The PDK used here is IHP SG13G2 with a modified .lib file: the timing, capacitance and power values were changed, while the .lef, .gds and wire RC files are unchanged. All results below are for the modified .lib, and differ from what the original PDK gives.

**config.mk**
```make
export PLATFORM = ihp-sg13g2
export DESIGN_NAME = rr_decoder_arbiter
export DESIGN_NICKNAME = d
export VERILOG_FILES = /design/src/rtl/rr_decoder_arbiter.sv
export SDC_FILE = /design/constraint.sdc
export NUM_CORES = 1
export LEC_CHECK = 0
export BUFFER_PORTS_ARGS = -buffer_cell sg13g2_buf_2
export CORE_AREA = 20 20 86 89
export CTS_CLUSTER_SIZE = 8
export DETAILED_ROUTE_END_ITERATION = 6
export DIE_AREA = 0 0 106 109
export GPL_ROUTABILITY_DRIVEN = 0
export LIB_FILES = /design/modified/sg13g2_stdcell_typ_1p20V_25C.lib
export SLEW_MARGIN = 30
export SYNTH_ARGS = -nofsm -noshare
export SYNTH_HDL_FRONTEND = slang
export SYNTH_SLANG_ARGS = --single-unit
```
**constraint.sdc**
```tcl
create_clock -name clk -period 1.6 [get_ports clk]
set_clock_uncertainty 0.2 [all_clocks]
set_input_delay 0.08 -clock clk [delete_from_list [all_inputs] [get_ports clk]]
set_output_delay 0.08 -clock clk [all_outputs]
set_load 0.005 [all_outputs]
```
**src/rtl/rr_decoder_arbiter.sv**
```systemverilog
// Round-robin arbiter for four requesters sharing one 2-to-4 decoder select path.
// The registered grant index drives the decoder inputs (a = gnt_idx[1], b = gnt_idx[0]).
// Each grant is held for at most MAX_HOLD cycles. At least GAP_CYCLES grant-free cycles
// separate any two grants. A grant that is cut off by the hold limit raises preempt
// for one cycle.
module rr_decoder_arbiter #(
  parameter int MAX_HOLD   = 8,
  parameter int GAP_CYCLES = 1
) (
  input  logic       clk,
  input  logic       rst,
  input  logic [3:0] req,
  output logic [3:0] gnt,
  output logic [1:0] gnt_idx,
  output logic       gnt_valid,
  output logic       preempt
);

  localparam int HW = $clog2(MAX_HOLD + 1);
  localparam int GW = $clog2(GAP_CYCLES + 1);
  localparam logic [HW-1:0] HOLD_MAX = HW'(MAX_HOLD);
  localparam logic [HW-1:0] HOLD_ONE = HW'(1);
  localparam logic [GW-1:0] GAP_LAST = GW'(GAP_CYCLES - 1);
  localparam logic [GW-1:0] GAP_ONE  = GW'(1);

  typedef enum logic [1:0] {S_IDLE, S_GRANT, S_GAP} state_t;

  state_t        state_q;
  logic [3:0]    gnt_q;
  logic [1:0]    gnt_idx_q;
  logic          gnt_valid_q;
  logic          preempt_q;
  logic [HW-1:0] hold_cnt_q;
  logic [GW-1:0] gap_cnt_q;
  logic [1:0]    last_q;

  // Winner search: {found, index}. The scan starts one past the last winner and wraps.
  function automatic logic [2:0] rr_pick(input logic [3:0] r, input logic [1:0] last);
    logic [2:0] res;
    logic [1:0] cand;
    res = 3'b000;
    for (int k = 1; k <= 4; k++) begin
      cand = last + 2'(k);
      if (!res[2] && r[cand]) res = {1'b1, cand};
    end
    return res;
  endfunction

  logic [2:0] arb_d;
  logic [3:0] win_oh_d;

  assign arb_d    = rr_pick(req, last_q);
  assign win_oh_d = 4'b0001 << arb_d[1:0];

  // Arbitration FSM. The grant, index, valid and preempt outputs are registered here.
  always_ff @(posedge clk or posedge rst) begin
    if (rst) begin
      state_q     <= S_IDLE;
      gnt_q       <= 4'b0000;
      gnt_idx_q   <= 2'd0;
      gnt_valid_q <= 1'b0;
      preempt_q   <= 1'b0;
      hold_cnt_q  <= '0;
      gap_cnt_q   <= '0;
      last_q      <= 2'd3;
    end else begin
      preempt_q <= 1'b0;
      case (state_q)
        S_IDLE: begin
          if (arb_d[2]) begin
            gnt_q       <= win_oh_d;
            gnt_idx_q   <= arb_d[1:0];
            gnt_valid_q <= 1'b1;
            last_q      <= arb_d[1:0];
            hold_cnt_q  <= HOLD_ONE;
            state_q     <= S_GRANT;
          end
        end
        S_GRANT: begin
          if (!req[gnt_idx_q]) begin
            // Normal release. This takes priority over the hold limit in the same cycle.
            gnt_q       <= 4'b0000;
            gnt_valid_q <= 1'b0;
            gap_cnt_q   <= '0;
            state_q     <= S_GAP;
          end else if (hold_cnt_q == HOLD_MAX) begin
            gnt_q       <= 4'b0000;
            gnt_valid_q <= 1'b0;
            preempt_q   <= 1'b1;
            gap_cnt_q   <= '0;
            state_q     <= S_GAP;
          end else begin
            hold_cnt_q  <= hold_cnt_q + HOLD_ONE;
          end
        end
        S_GAP: begin
          if (gap_cnt_q == GAP_LAST) begin
            if (arb_d[2]) begin
              gnt_q       <= win_oh_d;
              gnt_idx_q   <= arb_d[1:0];
              gnt_valid_q <= 1'b1;
              last_q      <= arb_d[1:0];
              hold_cnt_q  <= HOLD_ONE;
              state_q     <= S_GRANT;
            end else begin
              state_q     <= S_IDLE;
            end
          end else begin
            gap_cnt_q <= gap_cnt_q + GAP_ONE;
          end
        end
        default: state_q <= S_IDLE;
      endcase
    end
  end

  assign gnt       = gnt_q;
  assign gnt_idx   = gnt_idx_q;
  assign gnt_valid = gnt_valid_q;
  assign preempt   = preempt_q;

endmodule

```
**ihp-sg13g2_excerpts/config.mk**
```make
# Excerpt of ihp-sg13g2/config.mk
# The design's config.mk overrides what is set with ?=.
export DONT_USE_CELLS += \
sg13g2_lgcp_1 \
sg13g2_sighold \
sg13g2_slgcp_1 \
sg13g2_dfrbp_2
export IO_PLACER_V ?= Metal2
export IO_PLACER_H ?= Metal3
export MIN_ROUTING_LAYER    ?= Metal2
export MAX_ROUTING_LAYER    ?= Metal5
```
**ihp-sg13g2_excerpts/tech.lef**
```lef
# Excerpt of ihp-sg13g2/lef/sg13g2_tech.lef
LAYER Metal1
  TYPE ROUTING ;
  DIRECTION HORIZONTAL ;
  PITCH 0.42 ;
  WIDTH 0.16 ;
END Metal1
LAYER Metal2
  TYPE ROUTING ;
  DIRECTION VERTICAL ;
  PITCH 0.48 ;
  WIDTH 0.20 ;
END Metal2
LAYER Metal3
  TYPE ROUTING ;
  DIRECTION HORIZONTAL ;
  PITCH 0.42 ;
  WIDTH 0.20 ;
END Metal3
LAYER Metal4
  TYPE ROUTING ;
  DIRECTION VERTICAL ;
  PITCH 0.48 ;
  WIDTH 0.20 ;
END Metal4
LAYER Metal5
  TYPE ROUTING ;
  DIRECTION HORIZONTAL ;
  PITCH 0.42 ;
  WIDTH 0.20 ;
END Metal5
# Excerpt of ihp-sg13g2/lef/sg13g2_stdcell.lef
SITE CoreSite
  CLASS CORE ;
  SIZE 0.48 BY 3.78 ;
END CoreSite
```
**ihp-sg13g2_excerpts/setRC.tcl**
```tcl
# Excerpt of ihp-sg13g2/setRC.tcl
# Resistance in kohm and capacitance in pF, per um of wire. Final timing uses extracted values instead.
set_layer_rc -layer Metal2 -resistance 2.53519E-03 -capacitance 1.69121E-04
set_layer_rc -layer Metal3 -resistance 1.54329E-03 -capacitance 1.82832E-04
set_layer_rc -layer Metal4 -resistance 6.31424E-04 -capacitance 1.66454E-04
set_layer_rc -layer Metal5 -resistance 6.84051E-04 -capacitance 8.57431E-05
set_wire_rc -signal -resistance 2.07259E-03 -capacitance 1.73072E-04
set_wire_rc -clock -resistance 2.48603E-03 -capacitance 1.44812E-04
```
**ihp-sg13g2_excerpts/modified/cells.lib**
```liberty
/* modified .lib (not the original values) */
/* An excerpt, not the whole library; the values are the modified ones that the flow read. Cells:
   for some kinds of gate, the type with the most instances after synthesis. Some cells of the worst
   setup path after layout are included. Delay tables are given for some arcs of that path, cut to
   the rows and columns near its slews and loads. Of an arc's conditions, only those that set its
   delay on the path are kept. The other tables are samples, cut to their first index points. Other
   cells, attributes and tables are omitted. */
/* /design/modified/sg13g2_stdcell_typ_1p20V_25C.lib (modified) */
library (sg13g2_stdcell_typ_1p20V_25C) {
  delay_model : table_lookup;
  capacitive_load_unit (1,pf);
  leakage_power_unit : "1pW";
  time_unit : "1ns";
  voltage_unit : "1V";
  nom_voltage : 1.2;
  power_lut_template (POWER_7x7ds1) {
    variable_1 : input_transition_time;
    variable_2 : total_output_net_capacitance;
  }
  lu_table_template (TIMING_DELAY_7x7ds1) {
    variable_1 : input_net_transition;
    variable_2 : total_output_net_capacitance;
  }
  power_lut_template (passive_POWER_7x1ds1) {
    variable_1 : input_transition_time;
  }
  cell (sg13g2_a21o_1) {
    area : 12.7008;
    pin (X) {
      direction : "output";
      function : "((A1*A2)+B1)";
      timing () {
        related_pin : "B1";
        timing_sense : positive_unate;
        timing_type : combinational;
        when : "(A1 * !A2)";
        cell_fall (TIMING_DELAY_7x7ds1) {
          index_1 ("0.0186, 0.0966");
          index_2 ("0.001, 0.0234");
          values ( \
            "0.09645, 0.165586", \
            "0.131129, 0.200662" \
          );
        }
      }
    }
    pin (A1) {
      direction : "input";
      capacitance : 0.00236429;
    }
    pin (A2) {
      direction : "input";
      capacitance : 0.00244239;
    }
    pin (B1) {
      direction : "input";
      capacitance : 0.00228952;
    }
  }
  cell (sg13g2_a21oi_1) {
    area : 9.072;
    cell_leakage_power : 140.807;
    pin (Y) {
      direction : "output";
      function : "!((A1*A2)+B1)";
      internal_power () {
        related_pin : "B1";
        rise_power (POWER_7x7ds1) {
          index_1 ("0.0186, 0.0966, 0.174");
          index_2 ("0.001, 0.0234, 0.039");
          values ( \
            "0.00257959, 0.00309428, 0.0030468", \
            "0.00251122, 0.00280801, 0.00286326", \
            "0.00268836, 0.00271996, 0.0027884" \
          );
        }
      }
    }
    pin (A1) {
      direction : "input";
      capacitance : 0.00262211;
    }
    pin (A2) {
      direction : "input";
      capacitance : 0.00265306;
    }
    pin (B1) {
      direction : "input";
      capacitance : 0.00250411;
    }
  }
  cell (sg13g2_and3_1) {
    area : 12.7008;
    cell_leakage_power : 130.529;
    pin (X) {
      direction : "output";
      function : "(A*B*C)";
      timing () {
        related_pin : "A";
        timing_sense : positive_unate;
        timing_type : combinational;
        cell_rise (TIMING_DELAY_7x7ds1) {
          index_1 ("0.0186, 0.0966");
          index_2 ("0.001, 0.0234");
          values ( \
            "0.0728193, 0.134061", \
            "0.098577, 0.160233" \
          );
        }
      }
    }
    pin (A) {
      direction : "input";
      capacitance : 0.00213;
    }
    pin (B) {
      direction : "input";
      capacitance : 0.0021121;
    }
    pin (C) {
      direction : "input";
      capacitance : 0.00211888;
    }
  }
  cell (sg13g2_buf_8) {
    area : 23.5872;
    cell_leakage_power : 1122.16;
    pin (X) {
      direction : "output";
      function : "A";
    }
    pin (A) {
      direction : "input";
      capacitance : 0.00788052;
    }
  }
  cell (sg13g2_dfrbpq_1) {
    area : 48.9888;
    cell_leakage_power : 934.244;
    pin (Q) {
      direction : "output";
      function : "IQ";
      timing () {
        related_pin : "CLK";
        timing_sense : non_unate;
        timing_type : rising_edge;
        cell_rise (TIMING_DELAY_7x7ds1) {
          index_1 ("0.0186, 0.0966");
          index_2 ("0.001, 0.0234");
          values ( \
            "0.114108, 0.161736", \
            "0.141535, 0.189582" \
          );
        }
      }
    }
    pin (CLK) {
      direction : "input";
      capacitance : 0.00224344;
      internal_power () {
        rise_power (passive_POWER_7x1ds1) {
          index_1 ("0.0186, 0.0966");
          values ( \
            "0.00718042, 0.00692933" \
          );
        }
      }
    }
    pin (D) {
      direction : "input";
      capacitance : 0.00114989;
    }
    pin (RESET_B) {
      direction : "input";
      capacitance : 0.00412019;
    }
    ff (IQ,IQN) {
      clear : "RESET_B'";
      clocked_on : "CLK";
      next_state : "D";
    }
  }
  cell (sg13g2_dlygate4sd3_1) {
    area : 16.3296;
    pin (X) {
      direction : "output";
      function : "A";
      timing () {
        related_pin : "A";
        timing_sense : positive_unate;
        timing_type : combinational;
        cell_fall (TIMING_DELAY_7x7ds1) {
          index_1 ("0.0186, 0.0966");
          index_2 ("0.001, 0.0234");
          values ( \
            "0.473788, 0.576909", \
            "0.530739, 0.633828" \
          );
        }
      }
    }
    pin (A) {
      direction : "input";
      capacitance : 0.00138161;
    }
  }
  cell (sg13g2_inv_1) {
    area : 5.4432;
    cell_leakage_power : 89.4645;
    pin (Y) {
      direction : "output";
      function : "!(A)";
      timing () {
        related_pin : "A";
        timing_sense : negative_unate;
        timing_type : combinational;
        cell_rise (TIMING_DELAY_7x7ds1) {
          index_1 ("0.0186, 0.0966, 0.174");
          index_2 ("0.001, 0.0234, 0.039");
          values ( \
            "0.0180969, 0.0747093, 0.112761", \
            "0.0350534, 0.112094, 0.151661", \
            "0.0435242, 0.141706, 0.185889" \
          );
        }
      }
    }
    pin (A) {
      direction : "input";
      capacitance : 0.00232263;
    }
  }
  cell (sg13g2_mux2_2) {
    area : 19.9584;
    cell_leakage_power : 389.708;
    pin (X) {
      direction : "output";
      function : "(!S*A0)+(S*A1)";
      timing () {
        related_pin : "A0";
        timing_sense : positive_unate;
        timing_type : combinational;
        cell_rise (TIMING_DELAY_7x7ds1) {
          index_1 ("0.0186, 0.0966");
          index_2 ("0.001, 0.0468");
          values ( \
            "0.0918116, 0.171117", \
            "0.130243, 0.210005" \
          );
        }
      }
    }
    pin (A0) {
      direction : "input";
      capacitance : 0.00243943;
    }
    pin (A1) {
      direction : "input";
      capacitance : 0.00253024;
    }
    pin (S) {
      direction : "input";
      capacitance : 0.00443712;
    }
  }
  cell (sg13g2_nand2_1) {
    area : 7.2576;
    cell_leakage_power : 112.119;
    pin (Y) {
      direction : "output";
      function : "!(A*B)";
      timing () {
        related_pin : "A";
        timing_sense : negative_unate;
        timing_type : combinational;
        cell_rise (TIMING_DELAY_7x7ds1) {
          index_1 ("0.0186, 0.0966");
          index_2 ("0.001, 0.0234");
          values ( \
            "0.0195375, 0.0746999", \
            "0.0375868, 0.111381" \
          );
        }
      }
      internal_power () {
        related_pin : "B";
        rise_power (POWER_7x7ds1) {
          index_1 ("0.0186, 0.0966, 0.174");
          index_2 ("0.001, 0.0234");
          values ( \
            "0.00140025, 0.00150616", \
            "0.00129074, 0.00140844", \
            "0.00137425, 0.00136417" \
          );
        }
      }
    }
    pin (A) {
      direction : "input";
      capacitance : 0.00297251;
    }
    pin (B) {
      direction : "input";
      capacitance : 0.00306746;
    }
  }
  cell (sg13g2_nor2_1) {
    area : 7.2576;
    cell_leakage_power : 128.531;
    pin (Y) {
      direction : "output";
      function : "!(A+B)";
    }
    pin (A) {
      direction : "input";
      capacitance : 0.00285824;
    }
    pin (B) {
      direction : "input";
      capacitance : 0.00274392;
    }
  }
  cell (sg13g2_nor4_1) {
    area : 10.8864;
    pin (Y) {
      direction : "output";
      function : "!(A+B+C+D)";
      timing () {
        related_pin : "B";
        timing_sense : negative_unate;
        timing_type : combinational;
        cell_rise (TIMING_DELAY_7x7ds1) {
          index_1 ("0.0186, 0.0966");
          index_2 ("0.001, 0.0234");
          values ( \
            "0.0799006, 0.272028", \
            "0.0979452, 0.290957" \
          );
        }
      }
    }
    pin (A) {
      direction : "input";
      capacitance : 0.00280754;
    }
    pin (B) {
      direction : "input";
      capacitance : 0.00282282;
    }
    pin (C) {
      direction : "input";
      capacitance : 0.00279399;
    }
    pin (D) {
      direction : "input";
      capacitance : 0.00266263;
    }
  }
  cell (sg13g2_o21ai_1) {
    area : 9.072;
    cell_leakage_power : 169.698;
    pin (Y) {
      direction : "output";
      function : "!((A1+A2)*B1)";
      timing () {
        related_pin : "A1";
        timing_sense : negative_unate;
        timing_type : combinational;
        cell_rise (TIMING_DELAY_7x7ds1) {
          index_1 ("0.0186, 0.0966");
          index_2 ("0.001, 0.0234");
          values ( \
            "0.0695152, 0.232572", \
            "0.0991622, 0.266273" \
          );
        }
      }
    }
    pin (A1) {
      direction : "input";
      capacitance : 0.00333783;
    }
    pin (A2) {
      direction : "input";
      capacitance : 0.00330719;
    }
    pin (B1) {
      direction : "input";
      capacitance : 0.00317753;
    }
  }
  cell (sg13g2_or2_1) {
    area : 9.072;
    cell_leakage_power : 188.428;
    pin (X) {
      direction : "output";
      function : "(A+B)";
      timing () {
        related_pin : "B";
        timing_sense : positive_unate;
        timing_type : combinational;
        cell_rise (TIMING_DELAY_7x7ds1) {
          index_1 ("0.0966, 0.174");
          index_2 ("0.001, 0.0234, 0.039");
          values ( \
            "0.0656371, 0.116042, 0.149081", \
            "0.0819227, 0.132968, 0.165884" \
          );
        }
      }
    }
    pin (A) {
      direction : "input";
      capacitance : 0.00229594;
    }
    pin (B) {
      direction : "input";
      capacitance : 0.00213632;
    }
  }
  cell (sg13g2_xnor2_1) {
    area : 14.5152;
    cell_leakage_power : 171.395;
    pin (Y) {
      direction : "output";
      function : "!(A^B)";
      timing () {
        related_pin : "A";
        timing_sense : non_unate;
        timing_type : combinational;
        cell_rise (TIMING_DELAY_7x7ds1) {
          index_1 ("0.0186, 0.0966, 0.174");
          index_2 ("0.001, 0.0234");
          values ( \
            "0.0538521, 0.184551", \
            "0.0811184, 0.216397", \
            "0.0980567, 0.243903" \
          );
        }
      }
    }
    pin (A) {
      direction : "input";
      capacitance : 0.00432878;
    }
    pin (B) {
      direction : "input";
      capacitance : 0.003918;
    }
  }
}
```
Results with the modified .lib:
=== Word level (Yosys, flattened, before mapping) ===
Cells that the tools add are included.

* $lt $le $gt $ge: 5
* Add/sub/neg operators: 5
* Reduce and logical (&&, ||, !) cells: 15
* Equality and inequality tests: 8
* Shift-type cells: 1
* Mux-type cells: 46

{| class="wikitable"
|+ Operators by type and width
! kind !! number
|-
| two-way mux 4 bit || 8
|-
| case mux 4 bit (3 select lines) || 2
|-
| two-way mux 2 bit || 8
|-
| < comparator 2 x 3 -> 1 bit, second input constant || 5
|-
| two-way mux 1 bit || 14
|-
| two-way mux 3 bit || 4
|-
| binary-select mux 1 bit (select 2 bit) || 5
|-
| inequality test 2 bit, second input constant || 4
|-
| case mux 2 bit (2 select lines) || 2
|-
| case mux 2 bit (3 select lines) || 1
|-
| AND reduction 3 bit || 2
|-
| adder 2 bit, second input constant || 2
|-
| adder 4 x 1 -> 4 bit, second input constant || 1
|-
| == test 4 bit, second input constant || 1
|-
| AND reduction 2 bit || 2
|-
| AND reduction 4 bit || 1
|-
| nonzero test 2 bit || 2
|-
| left shift 1 x 2 -> 4 bit, first input constant || 1
|-
| logical AND 1 bit || 3
|-
| logical NOT 1 bit || 3
|-
| inequality test 3 bit, second input constant || 1
|-
| case mux 1 bit (3 select lines) || 1
|-
| nonzero test 3 bit || 1
|-
| adder 2 x 1 -> 2 bit, second input constant || 1
|-
| 5 further kinds || 5
|}

* Flip-flop bits (word level): 17
* Output and inout port bits: 8
* Logic and storage cells: 88
* Input port bits: 6

=== Depth between registers and ports, before layout ===
* Depth after elaboration: 17
* Depth in mapped cells: 6
* Mapped depth without buffers: 5

=== Least setup slack after synthesis ===
No wires, ideal clock.

* Kind: register to register
* Start: register gnt_idx_q[0] (netlist: gnt_idx[0])
* End: register hold_cnt_q[3]
* Stages on the path, launching flop included: 6
* Data required time: 1.310 ns
* Library setup time: 0.090 ns
* Arrival time: 0.708 ns
* Setup slack: 0.602 ns
* Clock period less this slack: 0.998 ns
* Path buffers: 0
* Cell sequence: dfrbpq_1 mux2_2 nand4_1 a21oi_2 a21o_2 a21oi_2

* Word-level cells in the longest chain between the ends: 4

{| class="wikitable"
|+ Ends and longest elaborated chain
! item !! RTL line !! source
|-
| start, declared || 30 || <nowiki>logic [1:0] gnt_idx_q;</nowiki>
|-
| start signal, assigned || 72 || <nowiki>gnt_idx_q <= arb_d[1:0];</nowiki>
|-
| start signal, assigned || 100 || <nowiki>gnt_idx_q <= arb_d[1:0];</nowiki>
|-
| binary-select mux 1 bit (select 2 bit) || 80 || <nowiki>if (!req[gnt_idx_q]) begin</nowiki>
|-
| two-way mux 1 bit (implied by the code) || 80 ||
|-
| inequality test 2 bit (no line) || - ||
|-
| AND reduction 4 bit (no line) || - ||
|-
| end signal, assigned || 93 || <nowiki>hold_cnt_q <= hold_cnt_q + HOLD_ONE;</nowiki>
|-
| end, declared || 33 || <nowiki>logic [HW-1:0] hold_cnt_q;</nowiki>
|}

No other way between the ends. The select of a mux whose other input is x is not followed.
A chain may end at the register's enable or synchronous reset.

=== Worst setup path in the final report ===
* Start: input req[2]
* End: register gnt_idx_q[1] (netlist: gnt_idx[1])

* Word-level cells in the longest chain between the ends: 15
* Elaborated cells on any way between the ends: 21
* Those cells by class: 15 x mux; 6 x reduce/logical

{| class="wikitable"
|+ Ends and longest elaborated chain
! item !! RTL line !! source
|-
| start, declared || 12 || <nowiki>input logic [3:0] req,</nowiki>
|-
| binary-select mux 1 bit (select 2 bit) || 44 || <nowiki>if (!res[2] && r[cand]) res = {1'b1, cand};</nowiki>
|-
| two-way mux 1 bit (implied by the code) || 44 ||
|-
| two-way mux 3 bit || 44 ||
|-
| logical NOT 1 bit || 44 ||
|-
| logical AND 1 bit || 44 ||
|-
| two-way mux 3 bit || 44 ||
|-
| logical NOT 1 bit || 44 ||
|-
| logical AND 1 bit || 44 ||
|-
| two-way mux 3 bit || 44 ||
|-
| logical NOT 1 bit || 44 ||
|-
| logical AND 1 bit || 44 ||
|-
| two-way mux 3 bit * || 44 ||
|-
| two-way mux 2 bit * || 70, 98 ||
|-
| two-way mux 2 bit || 97 || <nowiki>if (gap_cnt_q == GAP_LAST) begin</nowiki>
|-
| case mux 2 bit (2 select lines) * || 68 || <nowiki>case (state_q)</nowiki>
|}

Mark *: on every way between the ends. The rest lies on a longest branch, timed or not. The select of a mux whose other input is x is not followed.

=== The excerpt's cells in the synthesized netlist ===
{| class="wikitable"
|+ Cells by type
! cell type !! number !! area (µm²)
|-
| dfrbpq_1 || 16 || 783.8
|-
| inv_1 || 11 || 59.9
|-
| nand2_1 || 9 || 65.3
|-
| a21oi_1 || 8 || 72.6
|-
| o21ai_1 || 7 || 63.5
|-
| nor2_1 || 5 || 36.3
|-
| mux2_2 || 3 || 59.9
|-
| or2_1 || 3 || 27.2
|-
| a21o_1 || 2 || 25.4
|-
| buf_8 || 1 || 23.6
|-
| xnor2_1 || 1 || 14.5
|-
| and3_1 || 1 || 12.7
|-
| nor4_1 || 1 || 10.9
|-
| other types (10) || 20 || 215.9
|-
| all cells || 88 || 1,471.4
|}

=== Cell delays on the worst setup path of the routed design ===
Extracted parasitics: loads include the wires, and delays are computed at the effective capacitance, not at the whole load.

* Kind: input to register
* Input arrival: 0.0800 ns

{| class="wikitable"
|+ Arcs
! cell type !! timing arc !! edges !! wire delay to the input (ns) !! slew at the input (ns) !! output load (pF) !! arc delay (ns)
|-
| dlygate4sd3_1 || A -> X || fall -> fall || 0.0000 || 0.0001 || 0.0030 || 0.4694
|-
| buf_2 || A -> X || fall -> fall || 0.0000 || 0.0488 || 0.0183 || 0.1298
|-
| nor4_1 || B -> Y || fall -> rise || 0.0002 || 0.0533 || 0.0065 || 0.1350
|-
| or2_1 || B -> X || rise -> rise || 0.0000 || 0.1200 || 0.0149 || 0.1018
|-
| buf_1 || A -> X || rise -> rise || 0.0001 || 0.0530 || 0.0292 || 0.1933
|-
| nor3_1 || A -> Y || rise -> fall || 0.0002 || 0.1648 || 0.0154 || 0.0920
|-
| a21o_1 || B1 -> X || fall -> fall || 0.0003 || 0.0628 || 0.0027 || 0.1214
|}

* Arrival time: 1.3236 ns
* Data required time: 1.5676 ns
* Setup slack: 0.2440 ns

Results with the modified .lib:
==> impl_metrics.csv <==
group,metric,value,unit
cts,path_clk_slew,0.06,ns
route,postRouteAntennaNets,0,
outcome,failed_checks,"negative hold slack",
setup_path,critPathCaptureType,"flip-flop",
route,wl,2440,um
cts,htree_levels,2,
die,die_area,11600,sq um
layout,area_growth,14.3,%
placement,dpl.hpwl,1900,um
layout,num_antenna_cells,0,
cts,clock-sinks,16,
layout,regArea,784,sq um
power,p_sw_share,33.7,%
placement,placedCellCount,103,
die,die_h,109,um
logic_synthesis,synthFlopType,"dfrbpq_1",
setup_path,r2r-start,"gnt_idx[0]",
timing,drv_fanout,0,
logic_synthesis,yosys_warnings,1,
global_routing,grt_max_degree,9,
timing,fin_crit_sh,84.8,%
setup_path,startpoint,"req[2]",
timing,final_hold_viol_count,2,
power,ir_drop,3.74,mV
route,drt_iter0_markers,66,
power,p_clk_share,11.2,%
die,taps,0,
die,die_w,106,um
setup_path,critPathLaunchType,"primary input",
cts,insertion_delay,0.25,ns
power,p_leak,245,nW
power,pwr-share-seq,52.7,%
job,cap_violations,0,
global_routing,overflow,0,
setup_path,path_max_fanout,7,
logic_synthesis,avgSynthCellArea,16.7,sq um
route,drc,0,
timing,setup_viol,0,
die,start_util,34.8,%
power,switchingPower,347,uW
die,rows,17,
layout,finalNetCount,119,
logic_synthesis,yosysUniqueCellTypes,23,
global_routing,antenna_found_initial,0,
layout,multi_input_area,604,sq um
layout,drive_gt1_share,22.5,%
cts,cts_tree,"done",
die,coreArea,4230,sq um
timing,setup_tns,0,ns
timing,layout_min_cycle_time,1.36,ns
cts,cts_buffers,5,
logic_synthesis,ys_seq_elements,16,
cts,cts-root-buf,"buf_2",
setup_path,worstSetupPathType,"primary input to flip-flop",
min_path,hold_path.startpoint,"req[3]",
layout,final_cell_mix,"buf_2 (18), dfrbpq_1 (16), inv_1 (11)",
layout,layout.cells.most_common,"buf_2",
logic_synthesis,synthCells,88,
route,firstDrtPassIters,4,
placement,port_buffers,13,
timing,grt_setup_unrepaired,"no",
setup_path,crit_required,1.57,ns
die,io_pins,14,
logic_synthesis,netlist_area,1470,sq um
layout,fillers,266,
timing,whs,-0.0160,ns
route,via_per_inst,6.08,
timing,fmax,737,MHz
cts,cts.path.max_buffers,2,
global_routing,grt_pass1_wl,4050,um
global_routing,grt_pass1_vias,688,
route,vias,675,
logic_synthesis,synth_nets,94,
timing,report.final.slew_viol_count,0,
power,power_frac_comb,36.1,%
setup_path,worstPathArrival,1.32,ns
logic_synthesis,synth-seq-area-share,53.3,%
timing,worst-slew-pin-transition,0.250,ns
global_routing,track_usage,3.22,%
power,pwr_density_cell,612,nW/um^2
route,wire_per_inst,22.0,um
min_path,min_path_type,"primary input to flip-flop",
outcome,status,"finished, violations left",
layout,stdcell_count,111,
timing,slew_headroom,90.0,%
power,intPower,682,uW
## power by group through the flow
stage                     Sequential, mW  Combinational, mW  Clock (mW)
after floorplan                    0.537              0.270           0
after global placement             0.549              0.361           0
after detailed placement           0.551              0.371           0
after CTS                          0.545              0.386       0.119
after global routing               0.558              0.426       0.131
final                              0.543              0.371       0.115
## cell usage after synthesis (2+ instances only)
| master | number | area (sq um) |
|---|---|---|
| nand4_1 | 2 | 21.8 |
| mux2_2 | 3 | 59.9 |
| inv_1 | 11 | 59.9 |
| a21oi_1 | 8 | 72.6 |
| a21oi_2 | 2 | 29.0 |
| or2_1 | 3 | 27.2 |
| nand2b_1 | 5 | 45.4 |
| nand3_1 | 4 | 36.3 |
| nor3_1 | 2 | 18.1 |
| nand2_1 | 9 | 65.3 |
| o21ai_1 | 7 | 63.5 |
| dfrbpq_1 | 16 | 784 |
| a21o_1 | 2 | 25.4 |
| nor2_1 | 5 | 36.3 |
## timing repair
action | in CTS | in global routing
resized for setup | 0 | 0
endpoints found under the setup margin | 0 | 1
hold endpoints to repair | 4 | 0
setup buffers | 0 | 0
hold buffers | 4 | 0
## critical path: stages
cell and delay, ns:
dlygate4sd3_1 0.47, buf_2 0.13, nor4_1 0.13, or2_1 0.10, buf_1 0.19, nor3_1 0.09
a21o_1 0.12
## registers in the layout, summed over array words and instances (netlist names)
name,cells
preempt,1
last_q,2
gnt,4
gnt_idx,2
state_q,2
gnt_valid,1
hold_cnt_q,4
## worst paths after layout
path / end / slack (ns) / cells past startpoint
min in group asynchronous: gnt_valid / 0.33 / 3
worst min register to register: gnt_valid / 0.03 / 2
worst min-delay path: hold_cnt_q[2] / -0.02 / 4
worst max-delay path: gnt_idx[1] / 0.24 / 7
worst max register to register: hold_cnt_q[3] / 0.53 / 5
max in group asynchronous: hold_cnt_q[0] / 0.56 / 4
## layer usage
layer / GRT usage (%) / up-vias / wire [um]
Metal5: 0 / - / 0
Metal4: 0 / 0 / 48
Metal3: 5.24 / 16 / 1120
Metal2: 7.89 / 301 / 1270
Metal1: - / 358 / -
## logic make-up after synthesis
family          share of synthesized area, %
simple gates                            21.3
compound gates                          14.7
flops                                   53.3
buf+inv                                 5.67
mux                                     4.07
xor+xnor                               0.986
## layout make-up
cell class                      count  share of cell area (%)
Inverter                           11                    3.56
Timing Repair Buffer               19                    11.2
Multi-Input combinational cell     60                    35.9
Clock buffer                        5                    2.70
Sequential cell                    16                    46.6
## stage by stage
step,area [sq um],utilization [%],power [mW],setup slack (ns)
2_1_floorplan,1470,-,0.807,0.602
3_3_place_gp,1590,37.6,0.911,0.532
3_5_place_dp,1590,37.6,0.922,0.479
4_1_cts,1700,40.2,1.05,0.0711
5_1_grt,1680,39.8,1.12,0.159
6_report,1680,39.8,1.03,0.244
(Power assumes the default switching activity.)
